==> config.mk <==
export PLATFORM = ihp-sg13g2
export DESIGN_NAME = nibble_serial_adder
export DESIGN_NICKNAME = d
export VERILOG_FILES = /design/src/rtl/adder_pkg.sv /design/src/rtl/ripple_adder.sv /design/src/rtl/nibble_serial_adder.sv
export SDC_FILE = /design/constraint.sdc
export NUM_CORES = 1
export LEC_CHECK = 0
export BUFFER_PORTS_ARGS = -buffer_cell sg13g2_buf_2
export CORE_ASPECT_RATIO = 1.1
export CORE_MARGIN = 20
export CORE_UTILIZATION = 58
export CTS_CLUSTER_SIZE = 7
export DETAILED_ROUTE_END_ITERATION = 12
export GPL_TIMING_DRIVEN = 0
export PLACE_DENSITY_LB_ADDON = 0.25
export REMOVE_ABC_BUFFERS = 1
export SLEW_MARGIN = 5
export SYNTH_ARGS = -nofsm -noshare
export SYNTH_HDL_FRONTEND = slang
export SYNTH_SLANG_ARGS = --single-unit
==> constraint.sdc <==
create_clock -name clk -period 1.81 [get_ports clk]
set_input_delay 0.0905 -clock clk [delete_from_list [all_inputs] [get_ports clk]]
set_output_delay 0.0905 -clock clk [all_outputs]
set_load 0.1 [all_outputs]
==> src/rtl/adder_pkg.sv <==
// Shared definitions for the multi-cycle arithmetic blocks: FSM encoding, slice width, counter sizing.
// Pure declarations: no latency, no flow control.
package adder_pkg;

    localparam int NIBBLE = 4;

    typedef enum logic [1:0] {
        IDLE = 2'd0,
        RUN  = 2'd1,
        DONE = 2'd2
    } state_e;

    // A single-slice operation still needs a 1-bit counter.
    function automatic int ctr_width(input int n);
        return (n > 1) ? $clog2(n) : 1;
    endfunction

endpackage

==> src/rtl/ripple_adder.sv <==
// Combinational N-bit ripple-carry adder; index 0 is the carry-in end.
// Zero latency, no flow control.
module ripple_adder
    import adder_pkg::*;
#(
    parameter int N = NIBBLE
) (
    input  logic [N-1:0] a_i,
    input  logic [N-1:0] b_i,
    input  logic         cin_i,
    output logic [N-1:0] s_o,
    output logic         cout_o
);

    logic [N:0] c;

    assign c[0] = cin_i;

    for (genvar i = 0; i < N; i++) begin : g_bit
        assign s_o[i]   = a_i[i] ^ b_i[i] ^ c[i];
        assign c[i+1]   = (a_i[i] & b_i[i]) | (c[i] & (a_i[i] ^ b_i[i]));
    end

    assign cout_o = c[N];

endmodule

==> src/rtl/nibble_serial_adder.sv <==
// WIDTH-bit adder run one 4-bit slice per cycle through a shared ripple_adder; latency WIDTH/4 cycles.
// in_ready only while idle; the result holds in DONE until out_ready, so downstream stalls block new work.
module nibble_serial_adder
    import adder_pkg::*;
#(
    parameter int WIDTH = 16
) (
    input  logic             clk,
    input  logic             rst_n,
    input  logic             in_valid,
    output logic             in_ready,
    input  logic [WIDTH-1:0] a,
    input  logic [WIDTH-1:0] b,
    input  logic             cin,
    output logic             out_valid,
    input  logic             out_ready,
    output logic [WIDTH-1:0] sum,
    output logic             cout,
    output logic             busy
);

    localparam int NIB = WIDTH / NIBBLE;
    localparam int CW  = ctr_width(NIB);

    state_e            state_q,  state_d;
    logic [WIDTH-1:0]  a_sh_q,   a_sh_d;
    logic [WIDTH-1:0]  b_sh_q,   b_sh_d;
    logic [WIDTH-1:0]  sum_sh_q, sum_sh_d;
    logic              carry_q,  carry_d;
    logic [CW-1:0]     cnt_q,    cnt_d;

    logic [NIBBLE-1:0] nib_s;
    logic              nib_cout;

    ripple_adder #(
        .N      (NIBBLE)
    ) u_slice (
        .a_i    (a_sh_q[NIBBLE-1:0]),
        .b_i    (b_sh_q[NIBBLE-1:0]),
        .cin_i  (carry_q),
        .s_o    (nib_s),
        .cout_o (nib_cout)
    );

    always_ff @(posedge clk or negedge rst_n) begin
        if (!rst_n) begin
            state_q  <= IDLE;
            a_sh_q   <= '0;
            b_sh_q   <= '0;
            sum_sh_q <= '0;
            carry_q  <= 1'b0;
            cnt_q    <= '0;
        end else begin
            state_q  <= state_d;
            a_sh_q   <= a_sh_d;
            b_sh_q   <= b_sh_d;
            sum_sh_q <= sum_sh_d;
            carry_q  <= carry_d;
            cnt_q    <= cnt_d;
        end
    end

    always_comb begin
        state_d  = state_q;
        a_sh_d   = a_sh_q;
        b_sh_d   = b_sh_q;
        sum_sh_d = sum_sh_q;
        carry_d  = carry_q;
        cnt_d    = cnt_q;

        case (state_q)
            IDLE: begin
                if (in_valid) begin
                    a_sh_d   = a;
                    b_sh_d   = b;
                    carry_d  = cin;
                    sum_sh_d = '0;
                    cnt_d    = '0;
                    state_d  = RUN;
                end
            end
            RUN: begin
                a_sh_d   = a_sh_q >> NIBBLE;
                b_sh_d   = b_sh_q >> NIBBLE;
                // Each new slice lands at the top; after NIB shifts slice 0 sits at the LSB.
                sum_sh_d = (sum_sh_q >> NIBBLE) | (WIDTH'(nib_s) << (WIDTH - NIBBLE));
                carry_d  = nib_cout;
                cnt_d    = cnt_q + CW'(1);
                if (cnt_q == CW'(NIB - 1)) begin
                    state_d = DONE;
                end
            end
            DONE: begin
                if (out_ready) begin
                    state_d = IDLE;
                end
            end
            default: begin
                state_d = IDLE;
            end
        endcase
    end

    // Partial sums never leak: sum/cout read zero except while the result is valid.
    assign in_ready  = (state_q == IDLE);
    assign out_valid = (state_q == DONE);
    assign busy      = (state_q != IDLE);
    assign sum       = out_valid ? sum_sh_q : '0;
    assign cout      = out_valid & carry_q;

endmodule
==> results of run 1 <==
==> cell families (layout without fill, tap and decap cells) <==
group | after synthesis | in the layout | share of synthesized area (%)
buffers and inverters | 29 | 114 | 6.63
and+or+nand+nor | 54 | 54 | 9.72
xor gates and xnor gates | 7 | 7 | 2.11
DFF | 53 | 53 | 53.9
muxes | 48 | 48 | 18.1
AOI/OAI and AO/OA | 45 | 45 | 9.55
==> report_power, final <==
group	internal, µW	total [µW]	switching (µW)
logic	842	1680	835
registers	2300	2510	217
clock network	188	430	242
==> cell type report <==
class                      count  area [µm²]
clock buffer                   9         131
clock inverter                 3        16.3
fill                         370        2370
inverter                      15        87.1
multi-input combinational    154        1900
sequential                    53        2600
timing repair buffer          87         735
==> state kept, by name, summed over array words and instances, names as in the netlist <==
name      cells
a_sh_q       16
b_sh_q       16
sum_sh_q     16
cnt_q         2
state_q       2
carry_q       1
==> placed cells by master, fill, tap and decap left out, drive strengths merged <==
| cell | instances |
|---|---|
| a21o | 3 |
| a21oi | 5 |
| a22oi | 20 |
| and2 | 18 |
| buf | 96 |
| dfrbpq | 53 |
| inv | 18 |
| mux2 | 48 |
| nand2 | 18 |
| nand2b | 1 |
| nand3 | 4 |
| nand4 | 1 |
| nor2 | 6 |
| nor2b | 2 |
| nor3 | 1 |
| o21ai | 17 |
| or2 | 2 |
| or4 | 1 |
| xnor2 | 4 |
| xor2 | 3 |
==> worst paths after layout <==
check | startpoint | to | slack, ps | cells after the start
setup / recovery | state_q[1] | sum[15] | 160 | 8
hold / removal | out_ready | state_q[1] | 50 | 3
setup reg to reg | state_q[1] | a_sh_q[9] | 190 | 8
hold reg to reg | cnt_q[1] | cnt_q[1] | 310 | 1
max in group asynchronous | rst_n | b_sh_q[3] | 1350 | 3
min in group asynchronous | rst_n | sum_sh_q[1] | 310 | 3
==> layer usage <==
metal | global-route usage, % | share of wire [%] | vias to the layer above
Metal3 | 10.6 | 44 | 26
Metal5 | 0 | 0 | -
Metal2 | 18.5 | 54 | 869
Metal4 | 0 | 1.3 | 0
Metal1 | - | - | 1027
==> metrics by stage <==
step	cell area, µm²	TNS, ps	hold WS [ps]	cells	total power [µW]
after floorplan	4580	-12790	188	222	3860
after global placement	5090	-43020	277	278	4190
after detailed placement	5320	0	290	309	4210
after CTS	5460	0	39.4	321	4640
after global routing	5470	0	42.7	321	4840
final	5470	0	46.6	321	4620
==> what timing repair did <==
item,4_1_cts,5_1_grt
resized for setup,0,1
setup buffers,0,0
setup endpoints to repair,0,20
==> worst reg2reg max path, delay by kind of cell, from the launching register on <==
family                 cells  stage delay (ps)
and+or+nand+nor            1               60
muxes                      2              320
buffers and inverters      5              950
DFF                        1              180
==> impl_metrics.toml, run 1 <==
[sta]
min_period_over_period_pct = 91.4
report.final.setup_viol = 0
finClkSkew_ps = 3.54
drv_fanout = 0
hold_violations = 0
grt_setup_unrepaired = "no"
max-slew-margin-rel_pct = 90.4
tightest_slew_ps = 240
timing.final.crit_period_ps = 1650
slew_viol_final = 0
timing.final.ws_setup_ps = 155
highest_clock_rate_mhz = 604

[synth]
most_frequently_used_cell_type_in_the_post_synthesis_netlist = "sg13g2_dfrbpq_1"
ys_top_cells_by_area = "sg13g2_dfrbpq_1 (54%), sg13g2_mux2_1 (18%), sg13g2_a22oi_1 (4.5%)"
postSynthRegisterBits = 53
yosys_most_used_dff = "sg13g2_dfrbpq_1"
synth_common_cells = "sg13g2_dfrbpq_1 (53), sg13g2_mux2_1 (48), sg13g2_a22oi_1 (20)"
yosys_warnings = 1
syn-cell-area_mm2 = 0.00482
syn_avg_cell_area_um2 = 20.4
synth_largest_type_area_fraction_pct = 53.9
post-synth-top-area-cell = "sg13g2_dfrbpq_1"
synth.yosys.seq_area_share_pct = 53.9
syn-instance-count = 236
ys_types = 29

[setup_path]
crit_fanout = 8
cp-start-kind = "register"
timing.critical_path.slowest_stage_cell = "sg13g2_buf_1"
path_delay_family = "buffers and inverters"
crit_path_cell_trace = "buf_1 -> buf_2 -> inv_4 -> nor2_2 -> buf_1 -> buf_1 -> and2_1 -> buf_2"
cp.buffers_inverters = 6
worst_setup_path_end_kind = "primary output"
timing.critical_path.required_ps = 1720
timing.critical_path.arrival_ps = 1560
crit_path_max_incr_delay_ps = 210
critPathMostFrequentCell = "sg13g2_buf_1"
path_type_of_the_worst_setup_path = "reg2out"

[clock_tree]
cts_made_buffers = 9
clkSinkCount = 53
post_cts_hold_buffer_count = 0
path_clk_slew_ps = 40
clock_tree_from_tritoncts = "built"
clock_tree.htree_level_count = 3
ctsRootBufferMaster = "sg13g2_buf_4"
clkLatencyLatePin_ps = 240
clock_path_buffers = 2

[global_routing]
grt.total_usage_pct = 7.01
grt_antenna_before_repair = 0
grt_remaining_overflow = 0
grt_pass1_wl_mm = 13.0
grt_start_max_net_pins = 9
via_count_of_the_first_global_routing_pass = 1999

[place]
pre_cts_ws_ps = 118
io_buffers = 56
hpwlAfterDp_mm = 6.57
globalplace.congestion = 0.511

[routing]
post_drt_wl_per_cell_um = 26.5
route.final.wire_length_mm = 8.50
postRouteAntennaNets = 0
metal4_length_um = 110
detailedRoute.firstPassIterationCount = 5
dr.first_iter.drc_count = 91
metal3WireLength_mm = 3.77
post_drt_via_cell_ratio = 5.99
metal2Wirelength_mm = 4.62
total_number_of_vias = 1922
drcViolationCount = 0

[finish]
final_core_util_pct = 69.7
synthToLayoutAreaGrowth_pct = 13.5
n_antenna_cell = 0
num-nets-final = 357
fraction_of_layout_cells_with_a_size_suffix_above_1_pct = 22.4

[job]
max-cap-violations = 0

[floorplanning]
placement_rows = 24
start_util_pct = 61.5
ios = 57
floorplan.die.height_um = 136
floorplan.core_area_mm2 = 0.00784
die_area_mm2 = 0.0172
die_w_um = 127
nWellTaps = 0

[power_and_ir_drop]
p_leak_uw = 0.180
vdd_ir_drop_max_uv = 11600
p_per_area_mw_per_mm2 = 845

[run_status]
outcome = "finished, final reports clean"

[hold_path]
timing.hold.worst.class = "in2reg"
(Power assumes the default switching activity.)
==> run 2: changes to the inputs <==
ABC_AREA = 1   (was not set)
CORE_UTILIZATION = 30   (was 58)
==> impl_metrics.toml, run 2 <==
[routing]
dr.first_iter.drc_count = 87
metal2Wirelength_mm = 4.79
detailedRoute.firstPassIterationCount = 4
postRouteAntennaNets = 0
route.final.wire_length_mm = 9.61
metal4_length_um = 142
post_drt_via_cell_ratio = 5.42
metal3WireLength_mm = 4.68
total_number_of_vias = 2164
drcViolationCount = 0
post_drt_wl_per_cell_um = 24.1

[sta]
hold-worst-slack_ps = 20.8
report.final.setup_viol = 0
min_period_over_period_pct = 90.0
hold_violations = 0
grt_setup_unrepaired = "no"
drv_fanout = 0
highest_clock_rate_mhz = 614
timing.final.crit_period_ps = 1630
tightest_slew_ps = 239
timing.final.ws_setup_ps = 181
max-slew-margin-rel_pct = 90.5
finClkSkew_ps = 6.01
slew_viol_final = 0

[synth]
syn-instance-count = 306
ys_types = 19
post-synth-top-area-cell = "sg13g2_dfrbpq_1"
syn_avg_cell_area_um2 = 15.2
most_frequently_used_cell_type_in_the_post_synthesis_netlist = "sg13g2_dfrbpq_1"
postSynthRegisterBits = 53
synth_largest_type_area_fraction_pct = 55.7
synth_common_cells = "sg13g2_dfrbpq_1 (53), sg13g2_o21ai_1 (51), sg13g2_nand2_1 (42)"
syn-cell-area_mm2 = 0.00466
yosys_warnings = 1
synth.yosys.seq_area_share_pct = 55.7
yosys_most_used_dff = "sg13g2_dfrbpq_1"
ys_top_cells_by_area = "sg13g2_dfrbpq_1 (56%), sg13g2_o21ai_1 (9.9%), sg13g2_nand2_1 (6.5%)"

[setup_path]
cp-start-kind = "register"
timing.critical_path.arrival_ps = 1760
path_type_of_the_worst_setup_path = "reg2reg"
timing.critical_path.required_ps = 1940
worst_setup_path_end_kind = "register"
crit_fanout = 8

[power_and_ir_drop]
finalPower_uw = 4630
p_leak_uw = 0.595
vdd_ir_drop_max_uv = 14600
p_per_area_mw_per_mm2 = 842

[clock_tree]
clock_path_buffers = 2
clkSinkCount = 53
cts_made_buffers = 9
clock_tree_from_tritoncts = "built"
clock_tree.htree_level_count = 3
path_clk_slew_ps = 50
clkLatencyLatePin_ps = 240
ctsRootBufferMaster = "sg13g2_buf_4"

[place]
io_buffers = 56
placed_cells_incl_taps = 385
pre_cts_ws_ps = -118
dpl_cell_area_mm2 = 0.00530
hpwlAfterDp_mm = 7.50
globalplace.congestion = 0.536

[floorplanning]
start_util_pct = 31.5
die_area_mm2 = 0.0271
floorplan.core_area_mm2 = 0.0148
die_w_um = 159
ios = 57
placement_rows = 33
floorplan.die.height_um = 171
nWellTaps = 0

[global_routing]
grt_remaining_overflow = 0
via_count_of_the_first_global_routing_pass = 2263
grt.total_usage_pct = 4.97
grt_start_max_net_pins = 9
grt_antenna_before_repair = 0
grt_pass1_wl_mm = 15.0

[finish]
num-nets-final = 435
fin_cells = 399
final_cell_area_mm2 = 0.00550
fraction_of_layout_cells_with_a_size_suffix_above_1_pct = 19.5
synthToLayoutAreaGrowth_pct = 18.0
most_common_library_cell_in_the_layout_ignoring_fill_and_taps = "sg13g2_buf_2"
n_antenna_cell = 0
largestRegisters = "a_sh_q x16, b_sh_q x16, sum_sh_q x16"
mostFrequentLayoutCells = "sg13g2_buf_2 (59), sg13g2_dfrbpq_1 (53), sg13g2_o21ai_1 (51)"

[run_status]
outcome = "finished, final reports clean"

[job]
max-cap-violations = 0

[hold_path]
timing.hold.worst.class = "in2reg"
==> run 2: area by class of cell <==
type                    instances  area, µm²
flip-flops and latches         53       2600
clock inverters                 3       16.3
fillers                      1000       9290
clock buffers                   9        131
multi-input cells             199       1700
inverters                      39        221
repair buffers                 96        829
==> run 2: stage by stage <==
| stage | TNS, ps | utilization (%) |
|---|---|---|
| after global routing | 0 | 37.2 |
| after detailed placement | -299 | 35.9 |
| after floorplan | -6120 | - |
| after CTS | 0 | 37.0 |
| after global placement | -17300 | 34.0 |
| final | 0 | 37.2 |
==> run 2: repair_timing <==
item / in CTS / in global routing
setup buffers: 0 / 0
hold buffers: 1 / 1
resized for setup: 3 / 2
hold endpoints to repair: 1 / 1
setup endpoints to repair: 9 / 4
==> run 2: path summary, 6_finish.rpt <==
| kind | cells after the start | slack (ps) | end | startpoint |
|---|---|---|---|---|
| worst min register to register | 2 | 290 | sum_sh_q[3] | sum_sh_q[3] |
| worst max-delay path | 13 | 180 | carry_q | state_q[0] |
| max in group asynchronous | 4 | 1090 | sum_sh_q[5] | rst_n |
| worst min-delay path | 3 | 20 | b_sh_q[13] | b[13] |
| worst max register to register | 13 | 180 | carry_q | state_q[0] |
| min in group asynchronous | 3 | 340 | sum_sh_q[0] | rst_n |
==> run 2: kinds of logic (layout without fill, tap and decap cells) <==
group | count (synthesis) | in the layout | share of synthesized area, %
AO/OA/AOI/OAI | 75 | 75 | 14.8
XOR/XNOR | 3 | 3 | 0.935
buffers and inverters | 54 | 147 | 7.75
flip-flops | 53 | 53 | 55.7
AND/OR/NAND/NOR | 121 | 121 | 20.8
==> run 2: routing by layer <==
layer / part of all wire (%) / up-vias / track usage [%]
Metal1: - / 1201 / -
Metal2: 50 / 941 / 12.2
Metal3: 49 / 22 / 8.21
Metal4: 1.5 / 0 / 0
Metal5: 0 / - / 0
==> run 2: report_power, final <==
| group | switching [µW] | internal, µW |
|---|---|---|
| clock | 261 | 189 |
| combinational | 1160 | 550 |
| sequential | 149 | 2320 |
==> run 2: worst max-delay path, cell delays in order, from the launching register on <==
cell             delay [ps]
sg13g2_dfrbpq_1         220
sg13g2_inv_1             70
sg13g2_nor2_2            60
sg13g2_buf_1            160
sg13g2_buf_4            170
sg13g2_buf_2            140
sg13g2_inv_2             40
sg13g2_buf_1            130
sg13g2_buf_2            150
sg13g2_buf_2            140
sg13g2_a21oi_1           90
sg13g2_nand2_1           70
sg13g2_nand2_1           40
sg13g2_nand2_1           40
==> run 3: changes to the inputs <==
CORE_UTILIZATION = 43   (was 30)
==> impl_metrics.toml, run 3 (synthesis gave the netlist of run 2 again) <==
[floorplanning]
die_w_um = 139
ios = 57
nWellTaps = 0
die_area_mm2 = 0.0208
start_util_pct = 44.5
placement_rows = 28
floorplan.core_area_mm2 = 0.0105
floorplan.die.height_um = 149

[clock_tree]
clkSinkCount = 53
path_clk_slew_ps = 50
clock_tree.htree_level_count = 3
clock_path_buffers = 2
cts_made_buffers = 9
ctsRootBufferMaster = "sg13g2_buf_4"
clkLatencyLatePin_ps = 230
clock_tree_from_tritoncts = "built"

[routing]
metal3WireLength_mm = 4.20
route.final.wire_length_mm = 8.85
postRouteAntennaNets = 0
metal2Wirelength_mm = 4.56
total_number_of_vias = 2131
detailedRoute.firstPassIterationCount = 4
dr.first_iter.drc_count = 93
drcViolationCount = 0
metal4_length_um = 99
post_drt_wl_per_cell_um = 22.4
post_drt_via_cell_ratio = 5.39

[hold_path]
timing.hold.worst.class = "in2reg"
hold_path_end = "a_sh_q[12]"
worstHoldStart = "a[12]"
hold_depth = 3

[setup_path]
timing.critical_path.arrival_ps = 1660
setup.reg_to_reg.worst_slack_ps = 280
timing.critical_path.required_ps = 1930
register_to_register_path_depth = 12
cp-start-kind = "register"
regToRegStartpoint = "state_q[0]"
worst_r2r_dst = "carry_q"
crit_fanout = 8
path_type_of_the_worst_setup_path = "reg2reg"
worst_setup_path_end_kind = "register"

[sta]
min_period_over_period_pct = 84.6
grt_setup_unrepaired = "no"
drv_fanout = 0
tightest_slew_ps = 241
slew_viol_final = 0
hold_violations = 0
timing.final.crit_period_ps = 1530
max-slew-margin-rel_pct = 90.4
finClkSkew_ps = 2.64
timing.final.ws_setup_ps = 279
highest_clock_rate_mhz = 653
hold-worst-slack_ps = 23.1
report.final.setup_viol = 0

[place]
placed_cells_incl_taps = 382
globalplace.congestion = 0.524
pre_cts_ws_ps = 126
io_buffers = 56
dpl_cell_area_mm2 = 0.00528
hpwlAfterDp_mm = 6.81

[finish]
largestRegisters = "a_sh_q x16, b_sh_q x16, sum_sh_q x16"
fin_cells = 395
num-nets-final = 431
most_common_library_cell_in_the_layout_ignoring_fill_and_taps = "sg13g2_buf_2"
final_cell_area_mm2 = 0.00545
fraction_of_layout_cells_with_a_size_suffix_above_1_pct = 19.2
mostFrequentLayoutCells = "sg13g2_buf_2 (58), sg13g2_dfrbpq_1 (53), sg13g2_o21ai_1 (51)"
synthToLayoutAreaGrowth_pct = 16.9
n_antenna_cell = 0
final_core_util_pct = 52.1

[global_routing]
grt_pass1_wl_mm = 13.9
grt_remaining_overflow = 0
grt_antenna_before_repair = 0
grt_start_max_net_pins = 9
grt.total_usage_pct = 6.06
via_count_of_the_first_global_routing_pass = 2302

[run_status]
outcome = "finished, final reports clean"

[power_and_ir_drop]
p_per_area_mw_per_mm2 = 840
p_leak_uw = 0.333
vdd_ir_drop_max_uv = 8570

[job]
max-cap-violations = 0
run 3: cell types whose count changed in the layout (fill, tap and decap cells not counted):
cell,previous run,this run
sg13g2_buf_2,59,58
sg13g2_buf_1,34,33
sg13g2_buf_4,10,9
sg13g2_dlygate4sd3_1,2,1
run 3: worst max-delay path, cell delays in order (launching register included):
cell and delay, ps:
sg13g2_dfrbpq_1 220, sg13g2_inv_1 60, sg13g2_nor2_2 80, sg13g2_buf_2 140, sg13g2_buf_2 150, sg13g2_inv_2 30
sg13g2_buf_1 120, sg13g2_buf_1 180, sg13g2_buf_1 190, sg13g2_a21oi_1 100, sg13g2_nand2_1 70, sg13g2_nand2_1 40
sg13g2_nand2_1 40
run 3: metrics by stage:
| step | setup TNS, ps | power [µW] |
|---|---|---|
| 2_1_floorplan | -6120 | 3650 |
| 3_3_place_gp | -14170 | 4000 |
| 3_5_place_dp | 0 | 4170 |
| 4_1_cts | 0 | 4610 |
| 5_1_grt | 0 | 4860 |
| 6_report | 0 | 4570 |
run 3: layout make-up:
class	count	area (µm²)
fill	639	5020
multi-input combinational	199	1700
timing repair buffer	92	782
sequential	53	2600
clock buffer	9	131
clock inverter	3	16.3
inverter	39	221
run 3: report_power, final:
group          switching, µW  internal (µW)
combinational           1140            531
clock                    254            189
sequential               148           2320
run 3: what timing repair did:
action                                  4_1_cts  5_1_grt
hold buffers                                  1        0
endpoints found under the setup margin        0        1
hold endpoints to repair                      1        0
setup buffers                                 0        0
resized for setup                             0        2
run 3: worst max-delay path by stage:
stage,depth (start not counted),start,end
after floorplan,4,state_q[1],sum[0]
after detailed placement,12,state_q[0],carry_q
after CTS,12,state_q[0],carry_q
after global routing,12,state_q[0],carry_q
after global placement,4,in_valid,a_sh_q[10]
final,12,state_q[0],carry_q
run 3: metal layers:
layer | global-route usage, % | up-vias | part of all wire (%)
Metal3 | 10.3 | 13 | 47
Metal4 | 0 | 0 | 1.1
Metal5 | 0 | - | 0
Metal1 | - | 1193 | -
Metal2 | 14.4 | 925 | 51
